--- src/rtl/sigma_io_responder_if.sv ---
// CPU-side bus and console TX stream bundle for sigma_io_responder.
interface sigma_io_responder_if;
  logic [15:31] address;
  logic         write_en;
  logic [0:31]  data_in;
  logic [0:31]  data_out;
  logic         hit;
  logic         tx_valid;
  logic [0:7]   tx_data;
  logic         tx_ready;

  modport master (
    output address, write_en, data_in, tx_ready,
    input  data_out, hit, tx_valid, tx_data
  );

  modport slave (
    input  address, write_en, data_in, tx_ready,
    output data_out, hit, tx_valid, tx_data
  );
endinterface

--- src/rtl/sigma_io_responder.sv ---
// Memory-mapped I/O responder: halt mailbox, console TX FIFO, status and cycle counter.
// Optional watchdog auto-halt enabled by defining IO_WATCHDOG_EN.
module sigma_io_responder #(
  parameter logic [15:31] BASE_ADDR  = 17'h00100,
  parameter logic [0:31]  HALT_MAGIC = 32'h00010001,
  parameter int unsigned  FIFO_DEPTH = 8,
  parameter int unsigned  WDOG_LIMIT = 10000
) (
  input  logic              clock,
  input  logic              reset,
  sigma_io_responder_if.slave bus,
  output logic              halted,
  output logic [0:31]       exit_code
);

  localparam int unsigned PW     = (FIFO_DEPTH > 1) ? $clog2(FIFO_DEPTH) : 1;
  localparam logic [PW-1:0] LAST_PTR = PW'(FIFO_DEPTH - 1);
  localparam logic [3:0]  DEPTH_L    = 4'(FIFO_DEPTH);

  typedef enum logic [1:0] {
    REG_HALT   = 2'd0,
    REG_TXDATA = 2'd1,
    REG_STATUS = 2'd2,
    REG_CYCLES = 2'd3
  } reg_sel_e;

  reg_sel_e       sel;
  logic           wr_any;
  logic           wr_halt;
  logic           wr_tx;
  logic           wr_status;
  logic           wr_cycles;

  logic [0:7]     mem [FIFO_DEPTH];
  logic [PW-1:0]  rd_ptr;
  logic [PW-1:0]  wr_ptr;
  logic [3:0]     count;
  logic           full;
  logic           empty;
  logic           pop;
  logic           push_ok;
  logic           drop;
  logic           overflow;
  logic [0:31]    cycles;
  logic [0:31]    status;

  assign bus.hit   = (bus.address[15:29] == BASE_ADDR[15:29]);
  assign sel       = reg_sel_e'(bus.address[30:31]);
  assign wr_any    = bus.write_en & bus.hit;
  assign wr_halt   = wr_any & (sel == REG_HALT);
  assign wr_tx     = wr_any & (sel == REG_TXDATA);
  assign wr_status = wr_any & (sel == REG_STATUS);
  assign wr_cycles = wr_any & (sel == REG_CYCLES);

  assign empty   = (count == 4'd0);
  assign full    = (count == DEPTH_L);
  assign pop     = ~empty & bus.tx_ready;
  // A full FIFO still takes a push when the head leaves in the same cycle.
  assign push_ok = wr_tx & (~full | pop);
  assign drop    = wr_tx & ~push_ok;

  assign bus.tx_valid = ~empty;
  assign bus.tx_data  = empty ? '0 : mem[rd_ptr];

  assign status = {halted, overflow, full, empty, 24'd0, count};

  always_comb begin
    bus.data_out = '0;
    if (bus.hit) begin
      case (sel)
        REG_HALT:   bus.data_out = exit_code;
        REG_TXDATA: bus.data_out = '0;
        REG_STATUS: bus.data_out = status;
        REG_CYCLES: bus.data_out = cycles;
        default:    bus.data_out = '0;
      endcase
    end
  end

  always_ff @(posedge clock or posedge reset) begin
    if (reset) begin
      for (int unsigned i = 0; i < FIFO_DEPTH; i++) begin
        mem[i] <= '0;
      end
      rd_ptr <= '0;
      wr_ptr <= '0;
      count  <= '0;
    end else begin
      if (push_ok) begin
        mem[wr_ptr] <= bus.data_in[24:31];
        wr_ptr      <= (wr_ptr == LAST_PTR) ? '0 : wr_ptr + 1'b1;
      end
      if (pop) begin
        rd_ptr <= (rd_ptr == LAST_PTR) ? '0 : rd_ptr + 1'b1;
      end
      case ({push_ok, pop})
        2'b10:   count <= count + 4'd1;
        2'b01:   count <= count - 4'd1;
        default: count <= count;
      endcase
    end
  end

  // A drop in the same cycle as a W1C write leaves overflow set.
  always_ff @(posedge clock or posedge reset) begin
    if (reset) begin
      overflow <= 1'b0;
    end else if (drop) begin
      overflow <= 1'b1;
    end else if (wr_status && bus.data_in[1]) begin
      overflow <= 1'b0;
    end
  end

  always_ff @(posedge clock or posedge reset) begin
    if (reset) begin
      cycles <= '0;
    end else if (wr_cycles) begin
      cycles <= bus.data_in;
    end else if (!halted) begin
      cycles <= cycles + 32'd1;
    end
  end

`ifdef IO_WATCHDOG_EN
  logic [31:0] wdog_cnt;
  logic        wdog_expire;

  assign wdog_expire = ~halted & ~wr_any & (wdog_cnt == 32'(WDOG_LIMIT - 1));

  always_ff @(posedge clock or posedge reset) begin
    if (reset) begin
      wdog_cnt <= '0;
    end else if (wr_any) begin
      wdog_cnt <= '0;
    end else if (!halted) begin
      wdog_cnt <= wdog_cnt + 32'd1;
    end
  end
`else
  logic unused_wdog_cfg;
  assign unused_wdog_cfg = (WDOG_LIMIT == 0);
`endif

  always_ff @(posedge clock or posedge reset) begin
    if (reset) begin
      halted    <= 1'b0;
      exit_code <= '0;
    end else if (!halted) begin
      if (wr_halt) begin
        exit_code <= bus.data_in;
        halted    <= (bus.data_in == HALT_MAGIC);
      end
`ifdef IO_WATCHDOG_EN
      else if (wdog_expire) begin
        halted    <= 1'b1;
        exit_code <= 32'hDEAD0001;
      end
`endif
    end
  end

endmodule
--- src/flat_wrapper.sv ---
// flat-port wrapper written by rule: the top's interface ports become plain ports
module sigma_io_responder_flat 
#(
  parameter logic [15:31] BASE_ADDR  = 17'h00100,
  parameter logic [0:31]  HALT_MAGIC = 32'h00010001,
  parameter int unsigned  FIFO_DEPTH = 8,
  parameter int unsigned  WDOG_LIMIT = 10000
)
  (clock, reset, halted, exit_code, bus_address, bus_write_en, bus_data_in, bus_tx_ready, bus_data_out, bus_hit, bus_tx_valid, bus_tx_data);
  sigma_io_responder_if bus_i ();
  input  logic clock;
  input  logic reset;
  output logic halted;
  output logic [0:31] exit_code;
  input wire logic [$bits(bus_i.address)-1:0] bus_address;
  input wire logic [$bits(bus_i.write_en)-1:0] bus_write_en;
  input wire logic [$bits(bus_i.data_in)-1:0] bus_data_in;
  input wire logic [$bits(bus_i.tx_ready)-1:0] bus_tx_ready;
  output wire logic [$bits(bus_i.data_out)-1:0] bus_data_out;
  output wire logic [$bits(bus_i.hit)-1:0] bus_hit;
  output wire logic [$bits(bus_i.tx_valid)-1:0] bus_tx_valid;
  output wire logic [$bits(bus_i.tx_data)-1:0] bus_tx_data;
  assign bus_i.address = bus_address;
  assign bus_i.write_en = bus_write_en;
  assign bus_i.data_in = bus_data_in;
  assign bus_i.tx_ready = bus_tx_ready;
  assign bus_data_out = bus_i.data_out;
  assign bus_hit = bus_i.hit;
  assign bus_tx_valid = bus_i.tx_valid;
  assign bus_tx_data = bus_i.tx_data;
  sigma_io_responder #(.BASE_ADDR(BASE_ADDR), .HALT_MAGIC(HALT_MAGIC), .FIFO_DEPTH(FIFO_DEPTH), .WDOG_LIMIT(WDOG_LIMIT)) u_core (.clock(clock), .reset(reset), .bus(bus_i), .halted(halted), .exit_code(exit_code));
endmodule
--- config.mk ---
export PLATFORM = ihp-sg13g2
export DESIGN_NAME = sigma_io_responder_flat
export DESIGN_NICKNAME = d
export VERILOG_FILES = /design/src/rtl/sigma_io_responder_if.sv /design/src/rtl/sigma_io_responder.sv /design/src/flat_wrapper.sv
export SDC_FILE = /design/constraint.sdc
export NUM_CORES = 1
export LEC_CHECK = 0
export ABC_CLOCK_PERIOD_IN_PS = 4900
export CORE_MARGIN = 24
export CORE_UTILIZATION = 53
export DETAILED_ROUTE_END_ITERATION = 6
export DONT_BUFFER_PORTS = 1
export GPL_ROUTABILITY_DRIVEN = 0
export GPL_TIMING_DRIVEN = 1
export PLACE_DENSITY = 0.71
export SYNTH_ARGS = -nofsm -noshare
export SYNTH_HDL_FRONTEND = slang
export SYNTH_SLANG_ARGS = --single-unit
--- constraint.sdc ---
create_clock -name clock -period 4.9 [get_ports clock]
set_input_delay 1.225 -clock clock [delete_from_list [all_inputs] [get_ports clock]]
set_output_delay 1.225 -clock clock [all_outputs]
set_load 0.02 [all_outputs]
--- ihp-sg13g2_excerpts/config.mk ---
# Some lines of ihp-sg13g2/config.mk
# A value set with ?= is a default, which the design's own settings replace.
export DONT_USE_CELLS += \
sg13g2_lgcp_1 \
sg13g2_sighold \
sg13g2_slgcp_1 \
sg13g2_dfrbp_2
export MIN_ROUTING_LAYER    ?= Metal2
export MAX_ROUTING_LAYER    ?= Metal5
--- ihp-sg13g2_excerpts/tech.lef ---
# Some lines of ihp-sg13g2/lef/sg13g2_tech.lef
LAYER Metal1
  TYPE ROUTING ;
  DIRECTION HORIZONTAL ;
  PITCH 0.42 ;
  WIDTH 0.16 ;
END Metal1
LAYER Metal2
  TYPE ROUTING ;
  DIRECTION VERTICAL ;
  PITCH 0.48 ;
  WIDTH 0.20 ;
END Metal2
LAYER Metal3
  TYPE ROUTING ;
  DIRECTION HORIZONTAL ;
  PITCH 0.42 ;
  WIDTH 0.20 ;
END Metal3
LAYER Metal4
  TYPE ROUTING ;
  DIRECTION VERTICAL ;
  PITCH 0.48 ;
  WIDTH 0.20 ;
END Metal4
LAYER Metal5
  TYPE ROUTING ;
  DIRECTION HORIZONTAL ;
  PITCH 0.42 ;
  WIDTH 0.20 ;
END Metal5
# Some lines of ihp-sg13g2/lef/sg13g2_stdcell.lef
SITE CoreSite
  CLASS CORE ;
  SIZE 0.48 BY 3.78 ;
END CoreSite
--- ihp-sg13g2_excerpts/setRC.tcl ---
# Some lines of ihp-sg13g2/setRC.tcl
# Resistance in kohm and capacitance in pF, per um of wire. Final timing uses extracted values instead.
set_layer_rc -layer Metal2 -resistance 2.53519E-03 -capacitance 1.69121E-04
set_layer_rc -layer Metal3 -resistance 1.54329E-03 -capacitance 1.82832E-04
set_layer_rc -layer Metal4 -resistance 6.31424E-04 -capacitance 1.66454E-04
set_layer_rc -layer Metal5 -resistance 6.84051E-04 -capacitance 8.57431E-05
set_wire_rc -signal -resistance 2.07259E-03 -capacitance 1.73072E-04
set_wire_rc -clock -resistance 2.48603E-03 -capacitance 1.44812E-04
--- ihp-sg13g2_excerpts/cells.lib ---
/* An excerpt, not the whole library; the values are those that the flow read. Cells: for some kinds
   of gate, the type with the most total area after synthesis (run 1). It also covers part of the
   worst setup path after layout (run 1). Delay tables are given for some arcs of that path, cut to
   the rows and columns near its slews and loads. Further tables are examples, with their first few
   index points only. Everything else is left out. */
/* ihp-sg13g2/lib/sg13g2_stdcell_typ_1p20V_25C.lib */
library (sg13g2_stdcell_typ_1p20V_25C) {
  delay_model : table_lookup;
  capacitive_load_unit (1,pf);
  leakage_power_unit : "1pW";
  time_unit : "1ns";
  voltage_unit : "1V";
  nom_temperature : 25;
  nom_voltage : 1.2;
  operating_conditions (sg13g2_stdcell_typ_1p20V_25C) {
    process : 1;
    temperature : 25;
    voltage : 1.2;
  }
  power_lut_template (POWER_7x7ds1) {
    variable_1 : input_transition_time;
    variable_2 : total_output_net_capacitance;
  }
  lu_table_template (TIMING_DELAY_7x7ds1) {
    variable_1 : input_net_transition;
    variable_2 : total_output_net_capacitance;
  }
  power_lut_template (passive_POWER_7x1ds1) {
    variable_1 : input_transition_time;
  }
  cell (sg13g2_buf_1) {
    area : 7.2576;
    cell_leakage_power : 110.317;
    pin (X) {
      direction : "output";
      function : "A";
      timing () {
        related_pin : "A";
        timing_sense : positive_unate;
        timing_type : combinational;
        cell_fall (TIMING_DELAY_7x7ds1) {
          index_1 ("0.0186, 0.0966, 0.174");
          index_2 ("0.0234, 0.039, 0.0648");
          values ( \
            "0.107891, 0.142774, 0.200168", \
            "0.142136, 0.177085, 0.234525", \
            "0.163464, 0.198522, 0.256115" \
          );
        }
      }
    }
    pin (A) {
      direction : "input";
      capacitance : 0.00226339;
    }
  }
  cell (sg13g2_dfrbpq_1) {
    area : 48.9888;
    cell_leakage_power : 510.516;
    pin (Q) {
      direction : "output";
      function : "IQ";
    }
    pin (CLK) {
      direction : "input";
      capacitance : 0.00276968;
      internal_power () {
        rise_power (passive_POWER_7x1ds1) {
          index_1 ("0.0186, 0.0966");
          values ( \
            "0.0110468, 0.0106605" \
          );
        }
      }
    }
    pin (D) {
      direction : "input";
      capacitance : 0.00141962;
    }
    pin (RESET_B) {
      direction : "input";
      capacitance : 0.00508666;
    }
    ff (IQ,IQN) {
      clear : "RESET_B'";
      clocked_on : "CLK";
      next_state : "D";
    }
  }
  cell (sg13g2_mux2_1) {
    area : 18.144;
    cell_leakage_power : 246.339;
    pin (X) {
      direction : "output";
      function : "(!S*A0)+(S*A1)";
      internal_power () {
        related_pin : "S";
        rise_power (POWER_7x7ds1) {
          index_1 ("0.0186, 0.0966, 0.174");
          index_2 ("0.001, 0.0234, 0.039");
          values ( \
            "0.00907677, 0.00945737, 0.00948487", \
            "0.00898543, 0.00934673, 0.00940513", \
            "0.00895423, 0.00924473, 0.00930633" \
          );
        }
      }
    }
    pin (A0) {
      direction : "input";
      capacitance : 0.00278055;
    }
    pin (A1) {
      direction : "input";
      capacitance : 0.00288461;
    }
    pin (S) {
      direction : "input";
      capacitance : 0.00505031;
    }
  }
  cell (sg13g2_nand2_1) {
    area : 7.2576;
    cell_leakage_power : 81.2456;
    pin (Y) {
      direction : "output";
      function : "!(A*B)";
    }
    pin (A) {
      direction : "input";
      capacitance : 0.00288593;
    }
    pin (B) {
      direction : "input";
      capacitance : 0.00297812;
    }
  }
  cell (sg13g2_nand2b_1) {
    area : 9.072;
    pin (Y) {
      direction : "output";
      function : "!(!A_N*B)";
      timing () {
        related_pin : "A_N";
        timing_sense : positive_unate;
        timing_type : combinational;
        cell_fall (TIMING_DELAY_7x7ds1) {
          index_1 ("0.0966, 0.174, 0.3294");
          index_2 ("0.0234, 0.039");
          values ( \
            "0.191487, 0.25572", \
            "0.211766, 0.276001", \
            "0.240671, 0.305152" \
          );
        }
      }
    }
    pin (A_N) {
      direction : "input";
      capacitance : 0.00224218;
    }
    pin (B) {
      direction : "input";
      capacitance : 0.00302537;
    }
  }
  cell (sg13g2_nor2_1) {
    area : 7.2576;
    pin (Y) {
      direction : "output";
      function : "!(A+B)";
      timing () {
        related_pin : "A";
        timing_sense : negative_unate;
        timing_type : combinational;
        cell_rise (TIMING_DELAY_7x7ds1) {
          index_1 ("0.0186, 0.0966, 0.174");
          index_2 ("0.001, 0.0234, 0.039");
          values ( \
            "0.0419479, 0.172917, 0.262696", \
            "0.0656106, 0.20404, 0.294121", \
            "0.078468, 0.231196, 0.322426" \
          );
        }
      }
    }
    pin (A) {
      direction : "input";
      capacitance : 0.00304068;
    }
    pin (B) {
      direction : "input";
      capacitance : 0.00291906;
    }
  }
  cell (sg13g2_or2_1) {
    area : 9.072;
    pin (X) {
      direction : "output";
      function : "(A+B)";
      timing () {
        related_pin : "B";
        timing_sense : positive_unate;
        timing_type : combinational;
        cell_fall (TIMING_DELAY_7x7ds1) {
          index_1 ("0.0966, 0.174");
          index_2 ("0.001, 0.0234");
          values ( \
            "0.117977, 0.183621", \
            "0.140645, 0.207804" \
          );
        }
      }
    }
    pin (A) {
      direction : "input";
      capacitance : 0.00246875;
    }
    pin (B) {
      direction : "input";
      capacitance : 0.00229712;
    }
  }
  cell (sg13g2_or3_1) {
    area : 12.7008;
    pin (X) {
      direction : "output";
      function : "(A+B+C)";
      timing () {
        related_pin : "A";
        timing_sense : positive_unate;
        timing_type : combinational;
        cell_fall (TIMING_DELAY_7x7ds1) {
          index_1 ("0.0186, 0.0966");
          index_2 ("0.0234, 0.039");
          values ( \
            "0.207909, 0.245782", \
            "0.235072, 0.273302" \
          );
        }
      }
    }
    pin (A) {
      direction : "input";
      capacitance : 0.00259423;
    }
    pin (B) {
      direction : "input";
      capacitance : 0.00252763;
    }
    pin (C) {
      direction : "input";
      capacitance : 0.00240308;
    }
  }
}
======== The excerpt's cells in the synthesized netlist (run 1) ========
instances and area
  library cell      count  area of all instances (um^2)
  dfrbpq_1          140    6,858.4
  mux2_1            106    1,923.3
  nand2_1           56     406.4
  buf_1             54     391.9
  nor2_1            45     326.6
  nand2b_1          11     99.8
  or3_1             3      38.1
  or2_1             1      9.1
  other types (22)  262    3,275.6
  all cells         678    13,329.2

======== Slew, load and delay along the final worst setup path (run 1) ========
Extracted parasitics: loads include the wires, and delays are computed at the effective capacitance, not at the whole load.
launch
  path kind ............................... input to output
  arrival at the input port ............... 1.2250 ns
arc by arc
  library cell  arc       edge in and out  input wire delay (ns)  input slew (ns)  load (pF)  cell delay (ns)  arrival at the output (ns)
  or3_1         A -> X    fall -> fall     0.0001                 0.0001           0.0285     0.2137           1.4387
  nand2b_1      A_N -> Y  fall -> fall     0.0003                 0.1076           0.0268     0.2080           1.6471
  or2_1         B -> X    fall -> fall     0.0003                 0.1684           0.0093     0.1639           1.8113
  buf_1         A -> X    fall -> fall     0.0001                 0.0490           0.0452     0.1688           1.9803
  buf_1         A -> X    fall -> fall     0.0020                 0.1447           0.0438     0.2003           2.1825
  buf_1         A -> X    fall -> fall     0.0015                 0.1410           0.0342     0.1784           2.3623
  nor2_1        A -> Y    fall -> rise     0.0006                 0.1123           0.0276     0.2334           2.5964
at the end point
  arrival time ............................ 2.5970 ns
  data required time ...................... 3.6750 ns
  path slack .............................. 1.0780 ns

==> impl_results.md, run 1 <==
- Filler cells: ~1200
- CP dominant cell by count: buf_1
- First-pass GRT wire length: ~42 mm
- Top-count cell post-synth: dfrbpq_1
- Leak: between 700 and 800 nW
- Metal4 Use GR: 0.1873%
- Final Hold Vio Count: 0
- DP HPWL: between 20 and 25 mm
- Switching share of power: 16.08%
- Total gr overflow: 0
- Die width: about 210 um
- Syn nets: 731
- DRT antenna net count: 0
- CTS buffer count: about 50
- DR WL/cell: roughly 38 um
- Sequential share of power: approximately half
- CTS resizes: 0
- Max_cap viols: 0
- Worst R2R Setup Slack: a little under 3 ns
- TritonRoute pass-1 iters: 4
- Max Freq: 261.6 MHz
- Switching power: approximately 0.51 mW
- Most common flop cell mapped by yosys: dfrbpq_1
- Most crowded layer after global routing: Metal2
- Clock Path Buffers: 3
- Register Area: a little under 7000 um2
- Die ar.: between 40000 and 50000 um2
- Area after DPL: ~13000 um2
- Initial DRC count: around 370
- Vias in the first global route: between 5000 and 6000
- Final core occ: roughly three fifths
- CP Data Required Time: approximately 3.7 ns
- # Taps: 0
- Port Buffers: 0
- Area delta synth->final: 11.31%
- H-tree depth: 5
- DRC violations left: 0
- Fin nets: 780
- DR vias/cell: 7.263
- CTS tree: done
- Top post-synthesis cells by count: 140 x dfrbpq_1, 106 x mux2_1, 56 x nand2_1
- Die Y: between 200 and 250 um
- Pins over their fanout limit: 1
- Total GRT Usage: under 10%
- VDD IR max: about 0.0042 V
- Final instance area: between 10000 and 15000 um2
- Setup crit end kind: output pin
- Hold buffer count at cts: 0
- Clk pwr share: between 40% and 50%
- Vias after detailed routing: 5353
- Antenna violations before repair: 0
- RSZ-0062 raised after global routing: false
- Synth area leaders: dfrbpq_1 51%, mux2_1 14%, mux4_1 4.6%, nand2_1 3.0%, buf_1 2.9%
- Yosys top cell by area: dfrbpq_1
- Worst EP arrival: roughly 2.6 ns
- Setup TNS Final: 0 ns
- Avg Synthesized Cell Area: approximately 20 um2
- Synth Instances: between 600 and 700
- Tmin final: 3.822 ns
- Starting Density: between 50% and 60%
- Metal3 Usage GRT: between 10 and 15%
- Core area: roughly 25000 um2
- Clk root buf: buf_8
- Period utilization: 78.00%
- Worst min path class: flop to flop
- Share of layout cells above drive strength 1: between 7 and 8%
- YS warnings: 1
- Crit path kind: primary input to output pin
- Number of diodes: 0
- Rows: 41
- CP max stage delay: 0.23 ns
- Fin. max-slew vios: 0
- Combinational share of power: about 6.4%
- Cell variety after synth: 30
- Synthesized flop and latch total: 140
- Area occupied by multi-input gates: 5861 um2
- Clk sinks: between 100 and 150
- Metal2 GRT Util: 22.49%
- Skew-Pair Late Insertion Delay: between 0.3 and 0.4 ns
- I/O pins: around 130
- CP max stage cell: nor2_1
- Failing checks: fanout limit
- Hold Slack: between 0.3 and 0.4 ns
- Max FO, Critical Path: 8
- Top cell type's share of synthesized area: roughly 51%
- Pint: 2.645 mW
- CP cell instances: or3_1 -> nand2b_1 -> or2_1 -> buf_1 -> buf_1 -> buf_1 -> nor2_1
- Finish-stage setup viols: 0
- Post-CTS setup buffer count: 0
- Largest net degree at the start of global routing: 19
- Register area share after synthesis: roughly half
- Post-Syn Area: 13330 um2
- Max transition margin: around 69%
- Startpoint Class: primary input
- Pwr Density: ~210 nW/um2
- Clock Skew: approximately 0.0083 ns
- Final wirelength: between 20 and 30 mm
- Worst slew pin tran: 0.7739 ns
- Outcome: finished, violations left
- Clock slew at reported path FFs: roughly 0.02 ns
-- final timing paths --
path / startpoint / cells past startpoint / endpoint
worst max-delay path: bus_address[6] / 7 / bus_data_out[27]
worst min-delay path: u_core.mem[48] / 1 / u_core.mem[48]
worst min register to register: u_core.mem[48] / 1 / u_core.mem[48]
max in group asynchronous: reset / 5 / u_core.mem[43]
worst max register to register: u_core.halted / 7 / u_core.cycles[8]
min in group asynchronous: reset / 1 / u_core.cycles[25]
-- critical path, delay by kind of cell --
kind	cells	cell delay [ns]
buffers and inverters	3	0.55
AND/OR/NAND/NOR	4	0.81
-- power by group through the flow --
stage | clock [mW] | combinational, mW | sequential [mW]
floorplan | 0 | 0.187 | 1.57
finish | 1.39 | 0.202 | 1.56
global placement | 0 | 0.199 | 1.57
CTS | 1.40 | 0.202 | 1.56
detailed placement | 0 | 0.202 | 1.57
global route | 1.46 | 0.212 | 1.56
-- per-layer routing --
metal   vias to the layer above  wire (um)
Metal3                      145      12070
Metal1                     2646          -
Metal2                     2562      15010
Metal5                        -          0
Metal4                        0       1010
-- registers in the layout (all words and copies together) (netlist names) --
register / flops
u_core.overflow: 1
u_core.mem: 64
u_core.rd_ptr: 3
u_core.wr_ptr: 3
u_core.count: 4
u_core.exit_code: 32
u_core.cycles: 32
u_core.halted: 1
-- area by class of cell --
class | count | share of cell area, %
flip-flops and latches | 140 | 46.22
clock buffers | 49 | 10.14
multi-input cells | 456 | 39.50
clock inverters | 12 | 0.4402
repair buffers | 63 | 3.081
inverters | 17 | 0.6236
-- through the flow --
| step | cells | setup WS, ns | total power [mW] |
|---|---|---|---|
| after global placement | 676 | 1.125 | 1.767 |
| final | 737 | 1.078 | 3.153 |
| after CTS | 737 | 1.071 | 3.158 |
| after floorplan | 678 | 1.078 | 1.754 |
| after global routing | 737 | 0.9757 | 3.231 |
| after detailed placement | 676 | 1.074 | 1.770 |
-- cell families (layout without fill, tap and decap cells) --
family                    Yosys count  count (layout)  share of synthesized area [%]
and+or+nand+nor                   214             214                          14.67
DFF                               140             140                          51.45
muxes                             122             122                          19.00
buffers and inverters              82             141                          4.587
AOI/OAI and AO/OA                  81              81                          6.035
xor gates and xnor gates           39              39                          4.247
-- cell usage in the layout, fill, tap and decap left out, types with 20 or more instances in the layout --
| cell | Yosys | layout |
|---|---|---|
| a22oi_1 | 32 | 32 |
| buf_8 | 0 | 33 |
| nor2_1 | 45 | 45 |
| o21ai_1 | 36 | 36 |
| xor2_1 | 20 | 20 |
| nand3_1 | 21 | 21 |
| inv_1 | 17 | 29 |
| buf_1 | 54 | 63 |
| nand2_1 | 56 | 56 |
| mux2_1 | 106 | 106 |
| dfrbpq_1 | 140 | 140 |
(Power assumes the default switching activity.)
==> inputs of run 2 (changes only) <==
Settings changed: ABC_CLOCK_PERIOD_IN_PS 4900 to 3700.
Clock period 4.9 ns to 3.7 ns, I/O delays scaled along.
==> run 2 against run 1 <==
- the run still ends with fanout limit unresolved
- clock power rose by 33%
- critical endpoint unchanged
- count of clock-buffer cells in the layout did not move
- largest cell class unchanged
- critical path depth fell by 1
- sequential power rose by 32%
==> impl_results.md, run 2 (synthesis results as in run 1) <==
- Max FO, Critical Path: 8 (unchanged)
- Total gr overflow: 0 (unchanged)
- DR vias/cell: 7.216 (-0.65%)
- Fin nets: 784 (+0.51%)
- Worst min path class: flop to flop
- Final Hold Vio Count: 0 (unchanged)
- Rows: 41 (unchanged)
- DR WL Metal3: 12.05 mm (-0.12%)
- Tmin final: approximately 3.1 ns
- Pre-CTS setup slack: 0.5810 ns (-0.4930 ns)
- Skew-Pair Late Insertion Delay: 0.37 ns (about the same)
- Placed cells: 680 (+0.59%)
- Worst slew pin tran: 0.6616 ns (-0.1123 ns)
- RSZ-0062 raised after global routing: false
- Clk root buf: buf_8
- TritonRoute pass-1 iters: 4 (unchanged)
- Total Power: 4.185 mW (+33%)
- # Taps: 0 (unchanged)
- Antenna violations before repair: 0 (unchanged)
- Hold buffer count at cts: 0 (unchanged)
- Total GRT Usage: 8.960% (+0.083 points)
- DR WL/cell: 38.59 um (+1.2%)
- CTS tree: done
- Leak: 706.4 nW (-0.68%)
- Share of layout cells above drive strength 1: 7.962% (+0.50 points)
- VDD IR max: 0.003425 V (-18%)
- Die Y: 206.6 um (unchanged)
- Failing checks: fanout limit
- Start of the worst register-to-register path: u_core.halted
- Final wirelength: 28.60 mm (+1.8%)
- First-pass GRT wire length: 42.67 mm (+1.0%)
- CTS buffer count: 49 (unchanged)
- Metal2 WL: 15.74 mm (+4.9%)
- CTS resizes: 0 (unchanged)
- Crit path kind: primary input to output pin
- Worst EP arrival: 2.20 ns (-0.40 ns)
- Filler cells: 1195 (+0.50%)
- DRT antenna net count: 0 (unchanged)
- Clk sinks: 140 (unchanged)
- Largest reg by FF count: u_core.mem
- Max reg flops: 64 (unchanged)
- DRC violations left: 0 (unchanged)
- Pwr Density: 281.3 nW/um2 (+32%)
- DP HPWL: 21.47 mm (+0.48%)
- Period utilization: around 84%
- Vias in the first global route: 5563 (+0.63%)
- Vias after detailed routing: 5347 (-0.11%)
- Core area: 24550 um2 (unchanged)
- H-tree depth: 5 (unchanged)
- Worst Setup SP: bus_address[6]
- Die width: 206.6 um (unchanged)
- Outcome: finished, violations left
- Clock Skew: 0.005658 ns (-0.002654 ns)
- CP Data Required Time: 2.77 ns (-0.90 ns)
- HP Start: u_core.mem[16]
- I/O pins: 128 (unchanged)
- Final core occ: 60.59% (+0.15 points)
- Largest regs: u_core.mem x64, u_core.cycles x32, u_core.exit_code x32
- Fin. max-slew vios: 0 (unchanged)
- Pins over their fanout limit: 1 (unchanged)
- Max Freq: 319.9 MHz
- Clock Path Buffers: 3 (unchanged)
- Largest net degree at the start of global routing: 19 (unchanged)
- Setup ws final: 0.5742 ns (-0.5038 ns)
- Most common cell after layout, fill and taps aside: dfrbpq_1
- Max transition margin: 73.61% (+4.5 points)
- Port Buffers: 0 (unchanged)
- Die ar.: 42680 um2 (unchanged)
- Length of routed Metal4 wiring: 798 um (-21%)
- Finish-stage setup viols: 0 (unchanged)
- Setup crit end kind: output pin
- Post-CTS setup buffer count: 0 (unchanged)
- Starting Density: 54.30% (unchanged)
- Post-Layout Cell Count: 741 (+0.54%)
- Max_cap viols: 0 (unchanged)
- Most frequent cells in the layout: 140 x dfrbpq_1, 106 x mux2_1, 63 x buf_1
- Initial DRC count: 364 (-0.55%)
- Number of diodes: 0 (unchanged)
- Startpoint Class: primary input
- Setup TNS Final: 0 ns (unchanged)
- Area delta synth->final: 11.58%
- Clock slew at reported path FFs: 0.02 ns (about the same)
[run 2: cell types whose count changed in the layout (fill, tap and decap cells not counted)]
cell	previous run	this run
buf_2	0	4
[run 2: per-stage QoR]
step / instance area [um2] / hold WS (ns)
after floorplan: 13330 / 0.2881
after global placement: 13310 / 0.3083
after detailed placement: 13310 / 0.3107
after CTS: 14870 / 0.3174
after global routing: 14870 / 0.3242
final: 14870 / 0.3150
[run 2: critical path: stages]
cell and delay, ns:
or3_1 0.21, nand2b_1 0.20, or2_1 0.28, buf_2 0.19, buf_1 0.16, nor2_1 0.23
[run 2: per-layer routing]
layer	track usage (%)	vias up	share of wire, %
Metal1	-	2652	-
Metal2	22.58	2584	55
Metal3	13.78	111	42
Metal4	0.4579	0	2.8
Metal5	0	-	0
[run 2: report_power, final]
group | internal [mW] | total (mW) | switching [mW]
Combinational | 0.169 | 0.272 | 0.103
Sequential | 2.04 | 2.06 | 0.0168
Clock | 1.29 | 1.85 | 0.561
[run 2: final cells by class]
type                    count  area, um2  share of cell area (%)
clock buffers              49       1504                   10.11
repair buffers             67      493.5                   3.318
multi-input cells         456       5861                   39.40
inverters                  17      92.53                  0.6221
flip-flops and latches    140       6858                   46.11
clock inverters            12      65.32                  0.4391
[run 2: worst paths after layout]
| kind | end | slack [ns] | cells past startpoint |
|---|---|---|---|
| worst max-delay path | bus_data_out[27] | 0.57 | 6 |
| worst min-delay path | u_core.mem[16] | 0.32 | 1 |
| worst max register to register | u_core.cycles[16] | 1.63 | 7 |
| worst min register to register | u_core.mem[16] | 0.32 | 1 |
| max in group asynchronous | u_core.exit_code[10] | 1.92 | 5 |
| min in group asynchronous | u_core.cycles[0] | 0.94 | 2 |
